## src/rtl/bcd_convert_sequencer.sv

```systemverilog
// rtl/bcd_convert_sequencer.sv - sequential 16-bit binary to 4-digit BCD converter (double-dabble)
//
// Converts a 16-bit unsigned magnitude to four registered BCD digits using
// 16 shift-add-3 iterations, one per clock. Values above 9999 saturate to 9999
// and raise overflow. An error request skips the conversion and holds the digits.
//
// Ports:
//   clk            system clock, rising edge
//   reset          synchronous active-high reset
//   start          conversion request, sampled only while idle
//   decimal[15:0]  magnitude to convert, captured on accepted start
//   negative       sign, captured on accepted start
//   error          calculator error flag, captured on accepted start
//   bcd3..bcd0     thousands..ones digits (registered)
//   negative_sign  registered captured sign
//   error_flag     registered captured error
//   overflow       captured magnitude exceeded 9999
//   busy           high while converting or presenting done
//   done           one-cycle pulse, results valid from this cycle

module bcd_convert_sequencer (
  input  logic        clk,
  input  logic        reset,
  input  logic        start,
  input  logic [15:0] decimal,
  input  logic        negative,
  input  logic        error,
  output logic [3:0]  bcd3,
  output logic [3:0]  bcd2,
  output logic [3:0]  bcd1,
  output logic [3:0]  bcd0,
  output logic        negative_sign,
  output logic        error_flag,
  output logic        overflow,
  output logic        busy,
  output logic        done
);

  typedef enum logic [1:0] {
    S_IDLE  = 2'd0,
    S_SHIFT = 2'd1,
    S_DONE  = 2'd2
  } state_t;

  state_t      state;
  state_t      state_next;

  logic [15:0] shift_reg;
  logic [19:0] acc;
  logic [3:0]  iter;
  logic        neg_cap;

  logic [19:0] acc_adj;
  logic [19:0] acc_next;
  logic [15:0] shift_next;
  logic        last_iter;

  assign last_iter = (iter == 4'd15);

  // Add-3 correction per digit, each 4-bit with no carry between digits,
  // followed by the combined left shift of {accumulator, shift register}.
  always_comb begin
    acc_adj = acc;
    for (int i = 0; i < 5; i++) begin
      if (acc[4*i +: 4] >= 4'd5) begin
        acc_adj[4*i +: 4] = acc[4*i +: 4] + 4'd3;
      end
    end
    acc_next   = {acc_adj[18:0], shift_reg[15]};
    shift_next = {shift_reg[14:0], 1'b0};
  end

  always_ff @(posedge clk) begin
    if (reset) begin
      state <= S_IDLE;
    end else begin
      state <= state_next;
    end
  end

  always_comb begin
    state_next = state;
    busy       = 1'b0;
    done       = 1'b0;
    case (state)
      S_IDLE: begin
        if (start) begin
          state_next = error ? S_DONE : S_SHIFT;
        end
      end
      S_SHIFT: begin
        busy = 1'b1;
        if (last_iter) begin
          state_next = S_DONE;
        end
      end
      S_DONE: begin
        busy       = 1'b1;
        done       = 1'b1;
        state_next = S_IDLE;
      end
      default: begin
        state_next = S_IDLE;
      end
    endcase
  end

  always_ff @(posedge clk) begin
    if (reset) begin
      shift_reg     <= 16'd0;
      acc           <= 20'd0;
      iter          <= 4'd0;
      neg_cap       <= 1'b0;
      bcd3          <= 4'd0;
      bcd2          <= 4'd0;
      bcd1          <= 4'd0;
      bcd0          <= 4'd0;
      negative_sign <= 1'b0;
      error_flag    <= 1'b0;
      overflow      <= 1'b0;
    end else begin
      case (state)
        S_IDLE: begin
          if (start) begin
            if (error) begin
              // Error path: digits and overflow deliberately keep old values.
              negative_sign <= negative;
              error_flag    <= 1'b1;
            end else begin
              shift_reg <= decimal;
              acc       <= 20'd0;
              iter      <= 4'd0;
              neg_cap   <= negative;
            end
          end
        end
        S_SHIFT: begin
          acc       <= acc_next;
          shift_reg <= shift_next;
          iter      <= iter + 4'd1;
          if (last_iter) begin
            negative_sign <= neg_cap;
            error_flag    <= 1'b0;
            // A non-zero fifth digit means the value exceeded 9999.
            if (acc_next[19:16] != 4'd0) begin
              bcd3     <= 4'd9;
              bcd2     <= 4'd9;
              bcd1     <= 4'd9;
              bcd0     <= 4'd9;
              overflow <= 1'b1;
            end else begin
              bcd3     <= acc_next[15:12];
              bcd2     <= acc_next[11:8];
              bcd1     <= acc_next[7:4];
              bcd0     <= acc_next[3:0];
              overflow <= 1'b0;
            end
          end
        end
        default: begin
        end
      endcase
    end
  end

endmodule

```

## config.mk

```make
export PLATFORM = ihp-sg13g2
export DESIGN_NAME = bcd_convert_sequencer
export DESIGN_NICKNAME = d
export VERILOG_FILES = /design/src/rtl/bcd_convert_sequencer.sv
export SDC_FILE = /design/constraint.sdc
export NUM_CORES = 1
export LEC_CHECK = 0
export ABC_CLOCK_PERIOD_IN_PS = 1000
export BUFFER_PORTS_ARGS = -buffer_cell sg13g2_buf_2
export CORE_ASPECT_RATIO = 0.6
export CORE_MARGIN = 22
export CORE_UTILIZATION = 40
export DETAILED_ROUTE_END_ITERATION = 8
export GPL_ROUTABILITY_DRIVEN = 0
export PLACE_DENSITY = 0.65
export SKIP_LAST_GASP = 1
export SYNTH_ARGS = -nofsm -noshare
export SYNTH_HDL_FRONTEND = slang
export SYNTH_SLANG_ARGS = --single-unit
```

## constraint.sdc

```tcl
create_clock -name clk -period 1 [get_ports clk]
set_clock_uncertainty 0.05 [all_clocks]
set_input_delay 0 -clock clk [delete_from_list [all_inputs] [get_ports clk]]
set_output_delay 0 -clock clk [all_outputs]
set_load 0.005 [all_outputs]
```

* After elaboration in Yosys (flattened, before gate mapping)
Cells that the tools add are included.
** Storage, ports and cells
- Register bits :: 62
- Bits of input ports :: 21
- Logic and storage cells :: 73
- Output and inout port bits :: 21
** Operators by class
- Mux-type cells :: 33
- Order comparisons :: 5
- Bitwise gates (word level) :: 1
- Reduce and logical (&&, ||, !) cells :: 9
- Equal/unequal tests :: 7
- $add $sub $neg :: 6
** Operators with widths (count)
- $mux W20 :: 2
- $mux W4 :: 10
- $pmux W20 S2 :: 1
- $mux W16 :: 2
- $pmux W16 S2 :: 1
- $ge A4 B3 Y1 const B :: 5
- $add A4 B2 Y4 const B :: 4
- $mux W1 :: 9
- $ne A2 B2 Y1 const B :: 4
- $pmux W4 S2 :: 1
- $mux W2 :: 3
- $reduce_and A3 Y1 :: 2
- $add A4 B1 Y4 const B :: 1
- $eq A4 B4 Y1 const B :: 1
- $pmux W1 S2 :: 2
- $pmux W2 S2 :: 1
- $reduce_and A2 Y1 :: 2
- $reduce_and A4 Y1 :: 1
- $reduce_bool A4 Y1 :: 1
- $add A3 B2 Y3 const B :: 1
- $mux W3 :: 1
- $eq A2 B1 Y1 const B :: 1
- $eq A2 B2 Y1 const B :: 1
- $logic_not A2 Y1 :: 1
- other kinds (3) :: 3

* Depth between registers and ports, before layout
Gate-level depths: netlist of run 1.
- Depth in word-level cells :: 4
- Depth in mapped cells :: 6

* Worst setup path after synthesis of run 1
OpenSTA, ideal clock, no wires.
- Kind :: reg2reg
- Start :: register state[1]
- End :: register shift_reg[10]
- Library setup time :: 126 ps
- Buffers on the path :: 2
- Setup slack :: -12 ps
- Arrival :: 836 ps
- Clock period less this slack :: 1012 ps
- Stages on the path, launching flop included :: 7
- Cell sequence :: dfrbpq_1 -> nand2b_1 -> buf_4 -> buf_2 -> mux2_1 -> nor2_1 -> nor3_1
** Between the ends
- Longest elaborated chain between the ends :: 3
- Elaborated cells between the ends (all ways) :: 7
** Ends and longest elaborated chain
- start: declaration :: line 45 : state_t state;
- start signal: assignment :: line 77 : state <= state_next;
- $eq A2 B1 Y1 / $logic_not A2 Y1 (equally long branches) :: line 122 : case (state)
- $reduce_bool A2 Y1 (no source line) / $ne A2 B2 Y1 (equally long branches)
- $reduce_and A3 Y1 (no source line)
- end signal: assignment :: line 130 : shift_reg <= decimal;
- end signal: assignment :: line 139 : shift_reg <= shift_next;
- end: declaration :: line 48 : logic [15:0] shift_reg;
Parallel ways exist; a longest one is shown, timed or not.
A chain may end at the register's enable or synchronous reset.

* Final worst setup path of run 1
- Start :: register acc[13]
- End :: register bcd2[1]
** Between the ends
- Longest elaborated chain between the ends :: 4
- Elaborated cells between the ends (all ways) :: 5
** Ends and longest elaborated chain
- start: declaration :: line 49 : logic [19:0] acc;
- start signal: assignment :: line 138 : acc <= acc_next;
- $add A4 B2 Y4 / $ge A4 B3 Y1 (equally long branches) :: line 66, 65
- $mux W4 * :: line 65 : if (acc[4*i +: 4] >= 4'd5) begin
- $reduce_bool A4 Y1 * :: line 145 : if (acc_next[19:16] != 4'd0) begin
- $mux W4 * :: line 145
- end signal: assignment :: line 153 : bcd2 <= acc_next[11:8];
- end: declaration :: line 29 : output logic [3:0] bcd2,
Every way passes the cells marked *; elsewhere a longest branch is shown, timed or not.

==> results.md, run 1 <==
* Status: complete, but fails checks
* Failing checks: fanout limit, setup timing
* Routed len/inst at 22.15 µm
* LEAKAGE at a little over 400 nW
* Critical Path RT at between 1 and 1.5 ns
* Clock sink count at 62
* Worst slew margin at 92.07%
* Post-synth top area cell: dfrbpq_1
* CTS tree: built
* Die height at 138.3 µm
* Initial Util at 41.60%
* XOR/XNOR Fraction of Synth Area at under 10%
* Max reg flops at 20
* Pwr/cell area at between 800 and 900 nW/µm²
* Hpwl dp at 8975 µm
* Setup Crit Path Kind: reg -> reg
* Worst hold-check path type: in -> reg
* Detailed-router iteration count before antenna repair at 4
* Vias in the first global route at 3123
* Via Count at about 3.0k
* CP Max Fanout at 4
* Area delta synth->final at 47.41%
* Worst-Skew Late Latency at slightly below 0.3 ns
* Mapped cell area at between 5000 and 6000 µm²
* GRT overflow at 0
* Post-Synthesis Cells at 367
* Design area at about 8700 µm²
* Die width at between 200 and 250 µm
* Slowest library cell on the worst path: xnor2_1
* Share of cells above drive strength 1 at between 20% and 30%
* Initial antenna violation count at 0
* CP Data Arrival Time at ~1.2 ns
* R2r setup slk at -0.05 ns
* CP startpoint: acc[13]$_SDFFE_PP0P_
* Compound-gate portion of the synthesized area at between 10% and 20%
* RSZ-0062 raised after global routing: true
* CTS HTree Levels at 4
* Total GRT Usage at 6.096%
* Max-fanout violation count at 1
* Initial DRC Count at roughly 130
* Distinct cells, synth at 31
* Antenna Nets Post-Route at 0
* Setup violators final at 20
* Critical Path End Type: flip-flop
* Crit Reg-Reg Startpoint: acc[13]$_SDFFE_PP0P_
* IO Port Bufs at slightly above 40
* Drt drc at 0
* Hold Fails Final Rpt at 0
* Mux cell area share after synthesis at between 6 and 7%
* End of the critical path: bcd2[1]$_SDFFE_PP0P_
* CTS Buf Count at 17
* # Max-Cap Violations at 0
* Final setup margin at -0.05450 ns
* Largest net degree at the start of global routing at 17
* Final WL at ~12000 µm
* FF-to-FF End: bcd2[1]$_SDFFE_PP0P_
* Hold slack at about 0.23 ns
* Startpoint type of the worst setup path: flip-flop
* Final clock period utilization by the worst path at 105.5%
* Post-synth top flop: dfrbpq_1
* Sequential area share after synthesis at 51.27%
* Pre-CTS setup slack at -0.06619 ns
* Maximum clock rate at 948.3 MHz
* Core area at 14240 µm²
* FP Rows at 24
* CTS root buf: buf_8
* Placed instance count at between 500 and 600
* Layout Nets at between 500 and 600
* Yosys top cell area share at roughly half
* Max incr delay on CP at around 0.18 ns
* Layout Cells excl Fill at around 560
* Yosys warns at 1
* Max-slew violations at 0
* Pin slew with the least headroom to its limit at a little under 0.2 ns
* Full die area at 27810 µm²
* Tap cells at 0
* First-pass GRT wire length at about 19000 µm
* N_diodes at 0
* Synth area leaders: dfrbpq_1 (51%), nor2_1 (6.9%), mux2_1 (6.1%), a21oi_1 (5.8%), o21ai_1 (5.4%)
* # fillers at between 700 and 800
* Post-placement cell area at 7169 µm²
* Cells along the critical path: o21ai_1 > xnor2_1 > buf_2 > nand4_1 > a21oi_1
* I/O pins at between 40 and 50
* Mean post-synth cell area at 16.14 µm²
* Worst R2R Path Depth at 5
* Avg Vias per Cell at roughly 5.3
* CTS Buffer Depth at 2
* VDD IR-drop max at 0.01051 V
* Clock slew at reported path FFs at about 0.030 ns
* Post-route minimum period at 1.055 ns
* Area fraction in and, or, nand and nor cells after synthesis at 19.42%
* Largest family of logic cells by synthesized area: simple AND/OR/NAND/NOR gates
* Post-synthesis register bit count at between 60 and 70
## area by class of cell
cell class	count	area, µm²	area share [%]
multi-input cells	261	2671	30.58
tie cells	62	450.0	5.153
repair buffers	142	1709	19.57
flip-flops and latches	62	3045	34.86
clock inverters	2	10.89	0.1247
inverters	18	97.98	1.122
clock buffers	17	749.3	8.581
## synthesized netlist by cell type (6+ instances only)
cell type	count
xnor2_1	7
inv_1	18
dfrbpq_1	62
a21o_1	9
and2_1	6
nor2_1	56
o21ai_1	35
nor3_1	24
a21oi_1	38
nand2_1	17
mux2_1	20
buf_1	19
nand3_1	13
a22oi_1	10
## layout by cell type, fill, tap and decap left out
master         count
tiehi             62
dfrbpq_1          58
nor2_1            54
buf_2             51
buf_1             48
o21ai_1           35
a21oi_1           30
inv_1             20
mux2_1            20
dlygate4sd3_1     20
buf_16            19
nand2_1           17
nor3_1            17
buf_8             17
nand3_1           13
a21oi_2           10
a22oi_1           10
a21o_1             8
xnor2_1            7
nor3_2             7
and2_1             6
nand4_1            5
nand2b_1           4
dfrbpq_2           4
buf_4              4
nor2_2             3
or2_1              3
a221oi_1           2
nor2b_1            1
nand2b_2           1
or3_1              1
and3_2             1
nor2b_2            1
a21o_2             1
nand3b_1           1
nor4_1             1
and4_1             1
or2_2              1
## routing by layer
layer | GRT usage, % | wire [µm] | vias up
Metal2 | 14.18 | 6760 | 1321
Metal4 | 0 | 176 | 0
Metal3 | 10.55 | 5556 | 38
Metal1 | - | - | 1645
Metal5 | 0 | 0 | -
## cells by family (layout without fill, tap and decap cells)
| logic type | count (synthesis) | count (layout) |
|---|---|---|
| other | 1 | 62 |
| xor gates and xnor gates | 7 | 7 |
| AOI/OAI and AO/OA | 96 | 96 |
| buffers and inverters | 43 | 179 |
| muxes | 20 | 20 |
| and+or+nand+nor | 138 | 138 |
| DFF | 62 | 62 |
## how the worst min path moves through the flow
stage                from                         to  slack [ns]  cells after the start
2_1_floorplan    negative       neg_cap$_SDFFE_PP0P_        0.06                      2
3_3_place_gp     negative       neg_cap$_SDFFE_PP0P_        0.14                      3
3_5_place_dp   decimal[0]  shift_reg[0]$_SDFFE_PP0P_        0.15                      3
4_1_cts        decimal[0]  shift_reg[0]$_SDFFE_PP0P_        0.22                      4
5_1_grt          negative       neg_cap$_SDFFE_PP0P_        0.24                      4
6_report       decimal[0]  shift_reg[0]$_SDFFE_PP0P_        0.23                      4
## through the flow
stage	power, mW	utilization, %	setup TNS [ns]
finish	7.299	61.33	-0.5558
global route	7.510	61.33	-2.383
CTS	7.281	58.33	-0.5878
detailed placement	3.907	50.34	-0.3663
global placement	3.899	50.34	-0.07837
floorplan	3.733	-	-0.0003854
## timing repair
action	in CTS	in global routing
gates resized for setup	9	44
setup endpoints to repair	23	60
hold endpoints to repair	27	0
hold buffers	20	0
setup buffers	2	12
pin swaps	10	21
## critical path, delay by kind of cell (launching register included)
family	cells	cell delay, ns
buf+inv	1	0.14
simple gates	1	0.12
compound gates	2	0.25
xor+xnor	1	0.18
flops	1	0.17
## power by group
| group | total [mW] | switching [mW] | internal [mW] |
|---|---|---|---|
| registers | 3.49 | 0.0278 | 3.46 |
| logic | 0.530 | 0.245 | 0.284 |
| clock network | 3.28 | 0.890 | 2.39 |
| total | 7.30 | 1.16 | 6.14 |
Power figures use the tool's default switching activity.
==> run 2, diff against run 1 <==
ABC_AREA = 1   (was not set)
==> run 2 against run 1 <==
  * The run still ends with fanout limit, setup timing unresolved
  * Sequential power about the same
  * Via count is 3.4% higher
  * Die area is 3.4% lower
  * Synthesized cell count grew 1.9%
  * Power grew 6.8%
  * Utilization rose by 5.4 points
  * Maximum frequency is 7.0% lower
  * Count of clock-buffer cells in the layout rose by 13
  * Non-clock buffer count grew 24
  * Register-to-register slack lost 0.08 ns
  * Largest power group unchanged
  * Highest routed layer unchanged
==> results.md, run 2 <==
* Detailed-router iteration count before antenna repair at 4 (unchanged)
* Final clock period utilization by the worst path at 113.4% (was 105.5%)
* Critical Path RT at 1.12 ns (was 1.11 ns)
* Tap cells at 0 (unchanged)
* Largest net degree at the start of global routing at 17 (unchanged)
* Most common cell after layout, fill and taps aside: buf_1 (was tiehi)
* Setup violators final at 60 (was 20)
* Layout Nets at 622 (was 585)
* CP Max Fanout at 6 (was 4)
* Max reg flops at 20 (unchanged)
* CTS root buf: buf_8 (unchanged)
* Top cell by count, worst path: nor2_2
* Critical Path End Type: flip-flop (unchanged)
* CP Data Arrival Time at 1.26 ns (was 1.16 ns)
* IO Port Bufs at 41 (unchanged)
* Pin slew with the least headroom to its limit at 0.2806 ns (was 0.1989 ns)
* Area of the multi-input gates at 2573 µm² (was 2671 µm²)
* Distinct cells, synth at 22 (was 31)
* Setup Crit Path Kind: reg -> reg (unchanged)
* Register area at 3048 µm² (was 3045 µm²)
* FP Rows at 24 (unchanged)
* Max incr delay on CP at 0.20 ns (was 0.18 ns)
* Status: complete, but fails checks (unchanged)
* WHS Path Cells at 3 (was 4)
* Worst R2R Path Depth at 10 (was 5)
* Mapped cell area at 5648 µm² (was 5924 µm²)
* GRT overflow at 0 (unchanged)
* Max-fanout violation count at 1 (unchanged)
* Crit path max-delay family: simple AND/OR/NAND/NOR gates (was compound AO/OA/AOI/OAI gates)
* Most frequent cells in the layout: buf_1 (85), tiehi (62), dfrbpq_1 (56), buf_2 (49), a21oi_1 (45) (was tiehi (62), dfrbpq_1 (58), nor2_1 (54), buf_2 (51), buf_1 (48))
* WL Metal2 at 6695 µm (was 6760 µm)
* Layout Cells excl Fill at 614 (was 564)
* # fillers at 652 (was 740)
* Avg Vias per Cell at 5.057 (was 5.326)
* Initial DRC Count at 144 (was 126)
* Sequential area share after synthesis at 53.78% (was 51.27%)
* Post-synthesis register bit count at 62 (unchanged)
* Antenna Nets Post-Route at 0 (unchanged)
* Failing checks: fanout limit, setup timing (unchanged)
* First-pass GRT wire length at 19970 µm (was 19370 µm)
* Full die area at 26860 µm² (was 27810 µm²)
* Worst hold-check path type: in -> reg (unchanged)
* Worst-Skew Late Latency at 0.30 ns (was 0.29 ns)
* Post-synth top flop: dfrbpq_1 (unchanged)
* Worst Hold Endpoint: acc[19]$_SDFFE_PP0P_ (was shift_reg[0]$_SDFFE_PP0P_)
* Final WL at 12970 µm (was 12490 µm)
* Yosys warns at 1 (unchanged)
* CTS HTree Levels at 4 (unchanged)
* Hold Fails Final Rpt at 0 (unchanged)
* Slowest library cell on the worst path: dfrbpq_2 (was xnor2_1)
* CTS tree: built (unchanged)
* Pwr/cell area at 841.8 nW/µm² (was 835.8 nW/µm²)
* Post-Synthesis Cells at 374 (was 367)
* Drt drc at 0 (unchanged)
* Post-route minimum period at 1.134 ns (was 1.055 ns)
* Via Count at 3105 (was 3004)
* Core area at 13890 µm² (was 14240 µm²)
* Final setup margin at -0.1338 ns (was -0.05450 ns)
* Maximum clock rate at 882.0 MHz (was 948.3 MHz)
* Crit path buffers/inverters at 3 (was 1)
* Synth area leaders: dfrbpq_1 (54%), a21oi_1 (12%), nand2_1 (8.2%), o21ai_1 (5.6%), inv_1 (3.1%) (was dfrbpq_1 (51%), nor2_1 (6.9%), mux2_1 (6.1%), a21oi_1 (5.8%), o21ai_1 (5.4%))
* Area delta synth->final at 64.02% (was 47.41%)
* Clock sink count at 62 (unchanged)
* VDD IR-drop max at 0.01112 V (was 0.01051 V)
* Cells along the critical path: inv_4 > nor2_2 > nand3_1 > nor2_2 > nand2_2 > nor2b_2 > inv_4 > nor2_2 > buf_8 > a21oi_2 (was o21ai_1 > xnor2_1 > buf_2 > nand4_1 > a21oi_1)
* Metal4 WL at 242 µm (was 176 µm)
* CTS Buf Count at 17 (unchanged)
* RSZ-0062 raised after global routing: true (unchanged)
* Top-count cell post-synth: a21oi_1 (was dfrbpq_1)
* Initial antenna violation count at 0 (unchanged)
* Initial Util at 40.66% (was 41.60%)
* Clock slew at reported path FFs at 0.03 ns (about the same)
* Vias in the first global route at 3206 (was 3123)
* Mean post-synth cell area at 15.10 µm² (was 16.14 µm²)
* CTS Buffer Depth at 2 (unchanged)
* Startpoint type of the worst setup path: flip-flop (unchanged)
* Most frequent cells after synthesis: a21oi_1 (73), nand2_1 (64), dfrbpq_1 (62) (was dfrbpq_1 (62), nor2_1 (56), a21oi_1 (38))
* Metal3 routed WL at 6035 µm (was 5556 µm)
* I/O pins at 42 (unchanged)
* N_diodes at 0 (unchanged)
* Yosys top cell area share at 53.78% (was 51.27%)
* LEAKAGE at 374.3 nW (was 410.4 nW)
* Hpwl dp at 8940 µm (was 8975 µm)
* R2r setup slk at -0.13 ns (was -0.05 ns)
* Share of cells above drive strength 1 at 29.15% (was 21.28%)
* FF-to-FF End: bcd0[0]$_SDFFE_PP0P_ (was bcd2[1]$_SDFFE_PP0P_)
* Final Core Density at 66.69% (was 61.33%)
* Hold slack at 0.2126 ns (was 0.2300 ns)
* Die height at 136.0 µm (was 138.3 µm)
* Total GRT Usage at 6.679% (was 6.096%)
* Placed instance count at 534 (was 511)
* Crit Reg-Reg Startpoint: state[0]$_SDFFE_PP0P_ (was acc[13]$_SDFFE_PP0P_)
* Die width at 197.4 µm (was 201.1 µm)
* Min-delay src: reset (was decimal[0])
* Post-synth top area cell: dfrbpq_1 (unchanged)
* Routed len/inst at 21.13 µm (was 22.15 µm)
* Max-slew violations at 0 (unchanged)
* Worst slew margin at 88.81% (was 92.07%)
* # Max-Cap Violations at 0 (unchanged)
## run 2: cell types whose count changed in the layout (fill, tap and decap cells not counted), sizes merged, moves of 5 or more
cell	previous run	this run
and2	6	0
nor3	24	8
nor2b	2	22
nor2	57	25
inv	20	35
a21oi	40	73
a21o	9	3
mux2	20	0
nand2	17	66
buf	139	176
nand4	5	0
a22oi	10	3
## run 2: per-stage QoR
step | cell area, µm² | setup TNS (ns) | worst slack, ns | power, mW
final | 9264 | -4.271 | -0.1338 | 7.799
after floorplan | 6100 | -1.419 | -0.1239 | 3.755
after detailed placement | 6995 | -6.257 | -0.2138 | 3.939
after global routing | 9264 | -8.518 | -0.2320 | 8.046
after CTS | 8847 | -3.327 | -0.1346 | 7.746
after global placement | 6980 | -4.225 | -0.1432 | 3.926
## run 2: worst max-delay path by stage
stage / start / end / cells after the start
after floorplan: iter[0]$_SDFFE_PP0P_ / bcd0[0]$_SDFFE_PP0P_ / 10
after global placement: state[1]$_SDFFE_PP0P_ / acc[15]$_SDFFE_PP0P_ / 6
after detailed placement: state[0]$_SDFFE_PP0P_ / shift_reg[9]$_SDFFE_PP0P_ / 10
after CTS: iter[1]$_SDFFE_PP0P_ / bcd0[2]$_SDFFE_PP0P_ / 9
after global routing: iter[1]$_SDFFE_PP0P_ / bcd0[1]$_SDFFE_PP0P_ / 9
final: state[0]$_SDFFE_PP0P_ / bcd0[0]$_SDFFE_PP0P_ / 10
## run 2: cells by family after synthesis
group                  after synthesis  share of synthesized area (%)
AO/OA/AOI/OAI                      115                          18.85
XOR/XNOR                             6                          1.542
buffers and inverters               52                          5.879
flip-flops                          62                          53.78
other                                1                         0.1285
AND/OR/NAND/NOR                    138                          19.82
## run 2: area by class of cell
cell class / count / area share [%]
Clock inverter: 2 / 0.1175
Inverter: 33 / 2.526
Sequential cell: 62 / 32.90
Timing Repair Buffer: 166 / 22.72
Multi-Input combinational cell: 259 / 27.77
Clock buffer: 30 / 9.107
Tie cell: 62 / 4.857
## run 2: what timing repair did
action | 4_1_cts | 5_1_grt
pin swaps | 12 | 28
hold buffers | 20 | 0
endpoints found under the hold margin | 25 | 0
setup endpoints to repair | 60 | 63
gates cloned | 0 | 0
gates resized for setup | 71 | 59
setup buffers | 21 | 12
## run 2: worst min-delay path, stage by stage
cell           delay, ns
dlygate4sd3_1       0.34
buf_2               0.13
a21oi_2             0.04
## run 2: per-layer routing
metal	GRT usage (%)	part of all wire, %
Metal2	15.68	52
Metal3	11.55	47
Metal4	0	1.9
Metal5	0	0
## run 2: where the power goes
part,switching (mW),internal [mW]
Combinational,0.321,0.447
Sequential,0.0360,3.48
Clock,0.969,2.54
Total,1.33,6.47
==> run 3, diff against run 2 <==
CORE_UTILIZATION = 41   (was 40)
PLACE_DENSITY = 0.66   (was 0.65)
==> run 3 against run 2 <==
  * The flow still finishes with violations (fanout limit, setup timing)
  * Combinational power fell by 12%
  * Worst hold slack got worse by 0.20 ns
  * Design area is 3.2% lower
  * Utilization up 1.5 points
  * Routed wire length grew 0.24%
  * First-iteration DRC count grew 19%
  * Maximum frequency shrank 4.4%
  * Critical endpoint is now error_flag$_SDFFE_PP0P_
  * Worst setup slack lost 0.052 ns
  * Critical path depth unchanged
  * Count of clock-buffer cells in the layout is the same
  * Cell count fell by 1.1%
  * Sequential power barely moved
==> results.md, run 3 (same netlist as run 2, synthesis figures left out) <==
* Max-slew violations at 0 (unchanged)
* Final WL at 13000 µm (was 12970 µm)
* Drt drc at 0 (unchanged)
* Critical Path End Type: flip-flop (unchanged)
* Largest net degree at the start of global routing at 17 (unchanged)
* GRT overflow at 0 (unchanged)
* Detailed-router iteration count before antenna repair at 4 (unchanged)
* First-pass GRT wire length at 20010 µm (was 19970 µm)
* Final clock period utilization by the worst path at 118.6% (was 113.4%)
* Hold Fails Final Rpt at 0 (unchanged)
* Antenna Nets Post-Route at 0 (unchanged)
* Initial DRC Count at 172 (was 144)
* Full die area at 26380 µm² (was 26860 µm²)
* # fillers at 625 (was 652)
* Final Core Density at 68.21% (was 66.69%)
* Core area at 13150 µm² (was 13890 µm²)
* CTS root buf: buf_8 (unchanged)
* Critical Path RT at 1.11 ns (was 1.12 ns)
* Post-route minimum period at 1.186 ns (was 1.134 ns)
* Area delta synth->final at 58.75% (was 64.02%)
* Failing checks: fanout limit, setup timing (unchanged)
* Die width at 195.5 µm (was 197.4 µm)
* Total GRT Usage at 6.727% (was 6.679%)
* CTS Buffer Depth at 2 (unchanged)
* Setup violators final at 59 (was 60)
* CTS HTree Levels at 4 (unchanged)
* LEAKAGE at 338.0 nW (was 374.3 nW)
* Hpwl dp at 9018 µm (was 8940 µm)
* CP Data Arrival Time at 1.30 ns (was 1.26 ns)
* Setup Crit Path Kind: reg -> reg (unchanged)
* Worst-Skew Late Latency at 0.30 ns (about the same)
* I/O pins at 42 (unchanged)
* Tap cells at 0 (unchanged)
* Min-delay src: start (was reset)
* Clock slew at reported path FFs at 0.03 ns (about the same)
* WHS Path Cells at 5 (was 3)
* WP depth at 10 (unchanged)
* Max reg flops at 20 (unchanged)
* Initial Util at 42.97% (was 40.66%)
* N_diodes at 0 (unchanged)
* Most common cell after layout, fill and taps aside: buf_1 (unchanged)
* Pin slew with the least headroom to its limit at 0.2571 ns (was 0.2806 ns)
* Pwr Total at 7.719 mW (was 7.799 mW)
* Cells along the critical path: nand2_2 > nor2b_2 > buf_1 > buf_2 > inv_2 > o21ai_1 > nand3_1 > buf_4 > nor2b_1 > nor3_1 (was inv_4 > nor2_2 > nand3_1 > nor2_2 > nand2_2 > nor2b_2 > inv_4 > nor2_2 > buf_8 > a21oi_2)
* Crit path max-delay family: simple AND/OR/NAND/NOR gates (unchanged)
* Crit path buffers/inverters at 4 (was 3)
* Die height at 134.9 µm (was 136.0 µm)
* RSZ-0062 raised after global routing: true (unchanged)
* Routed len/inst at 21.42 µm (was 21.13 µm)
* Slowest library cell on the worst path: dfrbpq_2 (unchanged)
* Clock sink count at 62 (unchanged)
* Final setup margin at -0.1862 ns (was -0.1338 ns)
* Crit Reg-Reg Startpoint: iter[1]$_SDFFE_PP0P_ (was state[0]$_SDFFE_PP0P_)
* Hold slack at 0.01599 ns (was 0.2126 ns)
* Layout Nets at 615 (was 622)
* Vias in the first global route at 3353 (was 3206)
* IO Port Bufs at 41 (unchanged)
* Status: complete, but fails checks (unchanged)
* Via Count at 3134 (was 3105)
* CTS tree: built (unchanged)
* Metal4 WL at 213 µm (was 242 µm)
* Share of cells above drive strength 1 at 27.51% (was 29.15%)
* FP Rows at 23 (was 24)
* Avg Vias per Cell at 5.163 (was 5.057)
* CP Max Fanout at 4 (was 6)
* Pwr/cell area at 860.8 nW/µm² (was 841.8 nW/µm²)
* Worst slew margin at 89.75% (was 88.81%)
* Worst hold-check path type: in -> reg (unchanged)
* Pre-CTS setup slack at -0.1933 ns (was -0.2138 ns)
* Metal3 routed WL at 5932 µm (was 6035 µm)
* Maximum clock rate at 843.0 MHz (was 882.0 MHz)
* CTS Buf Count at 17 (unchanged)
* WL Metal2 at 6858 µm (was 6695 µm)
* Worst R2R Path Depth at 10 (unchanged)
* Max incr delay on CP at 0.19 ns (was 0.20 ns)
* Max-fanout violation count at 1 (unchanged)
* VDD IR-drop max at 0.01011 V (was 0.01112 V)
* CP startpoint: iter[1]$_SDFFE_PP0P_ (was state[0]$_SDFFE_PP0P_)
* Initial antenna violation count at 0 (unchanged)
* Most frequent cells in the layout: buf_1 (77), tiehi (62), dfrbpq_1 (56), buf_2 (53), a21oi_1 (51) (was buf_1 (85), tiehi (62), dfrbpq_1 (56), buf_2 (49), a21oi_1 (45))
* Startpoint type of the worst setup path: flip-flop (unchanged)
* # Max-Cap Violations at 0 (unchanged)
-- run 3: final timing paths --
path                                              endpoint  slack, ns
worst min register to register  negative_sign$_SDFFE_PP0P_       0.25
worst max register to register     error_flag$_SDFFE_PP0P_      -0.19
worst min-delay path                  neg_cap$_SDFFE_PP0P_       0.02
worst max-delay path               error_flag$_SDFFE_PP0P_      -0.19
-- run 3: area by class of cell --
class | instances | area (µm²) | share of cell area [%]
clock buffers | 30 | 843.7 | 9.409
flip-flops and latches | 62 | 3048 | 33.99
tie cells | 62 | 450.0 | 5.018
multi-input cells | 259 | 2504 | 27.92
inverters | 33 | 226.8 | 2.529
repair buffers | 159 | 1883 | 21.00
clock inverters | 2 | 10.89 | 0.1214
-- run 3: routing by layer --
layer	up-vias	share of wire (%)	track usage [%]
Metal5	-	0	0
Metal4	0	1.6	0.05237
Metal3	48	46	11.60
Metal2	1401	53	15.78
Metal1	1685	-	-
-- run 3: where the power goes --
part           total, mW  internal [mW]  switching (mW)
combinational      0.679          0.373           0.306
sequential          3.52           3.48          0.0362
clock               3.52           2.54           0.978
total               7.72           6.40            1.32
-- run 3: per-stage QoR --
stage	instances	setup TNS [ns]	area, µm²
2_1_floorplan	435	-1.419	6100
3_3_place_gp	541	-3.247	6980
3_5_place_dp	541	-5.570	6980
4_1_cts	601	-3.713	8644
5_1_grt	607	-10.17	8967
6_report	607	-5.797	8967
-- run 3: worst min-delay path, delay by kind of cell --
kind	cells	cell delay, ns
buffers and inverters	3	0.18
AND/OR/NAND/NOR	1	0.08
AO/OA/AOI/OAI	1	0.07
-- run 3: what timing repair did --
action	CTS	global route
endpoints found under the setup margin	60	64
setup buffers	10	9
pin swaps	24	23
hold endpoints to repair	19	0
hold buffers	19	0
resized for setup	78	44
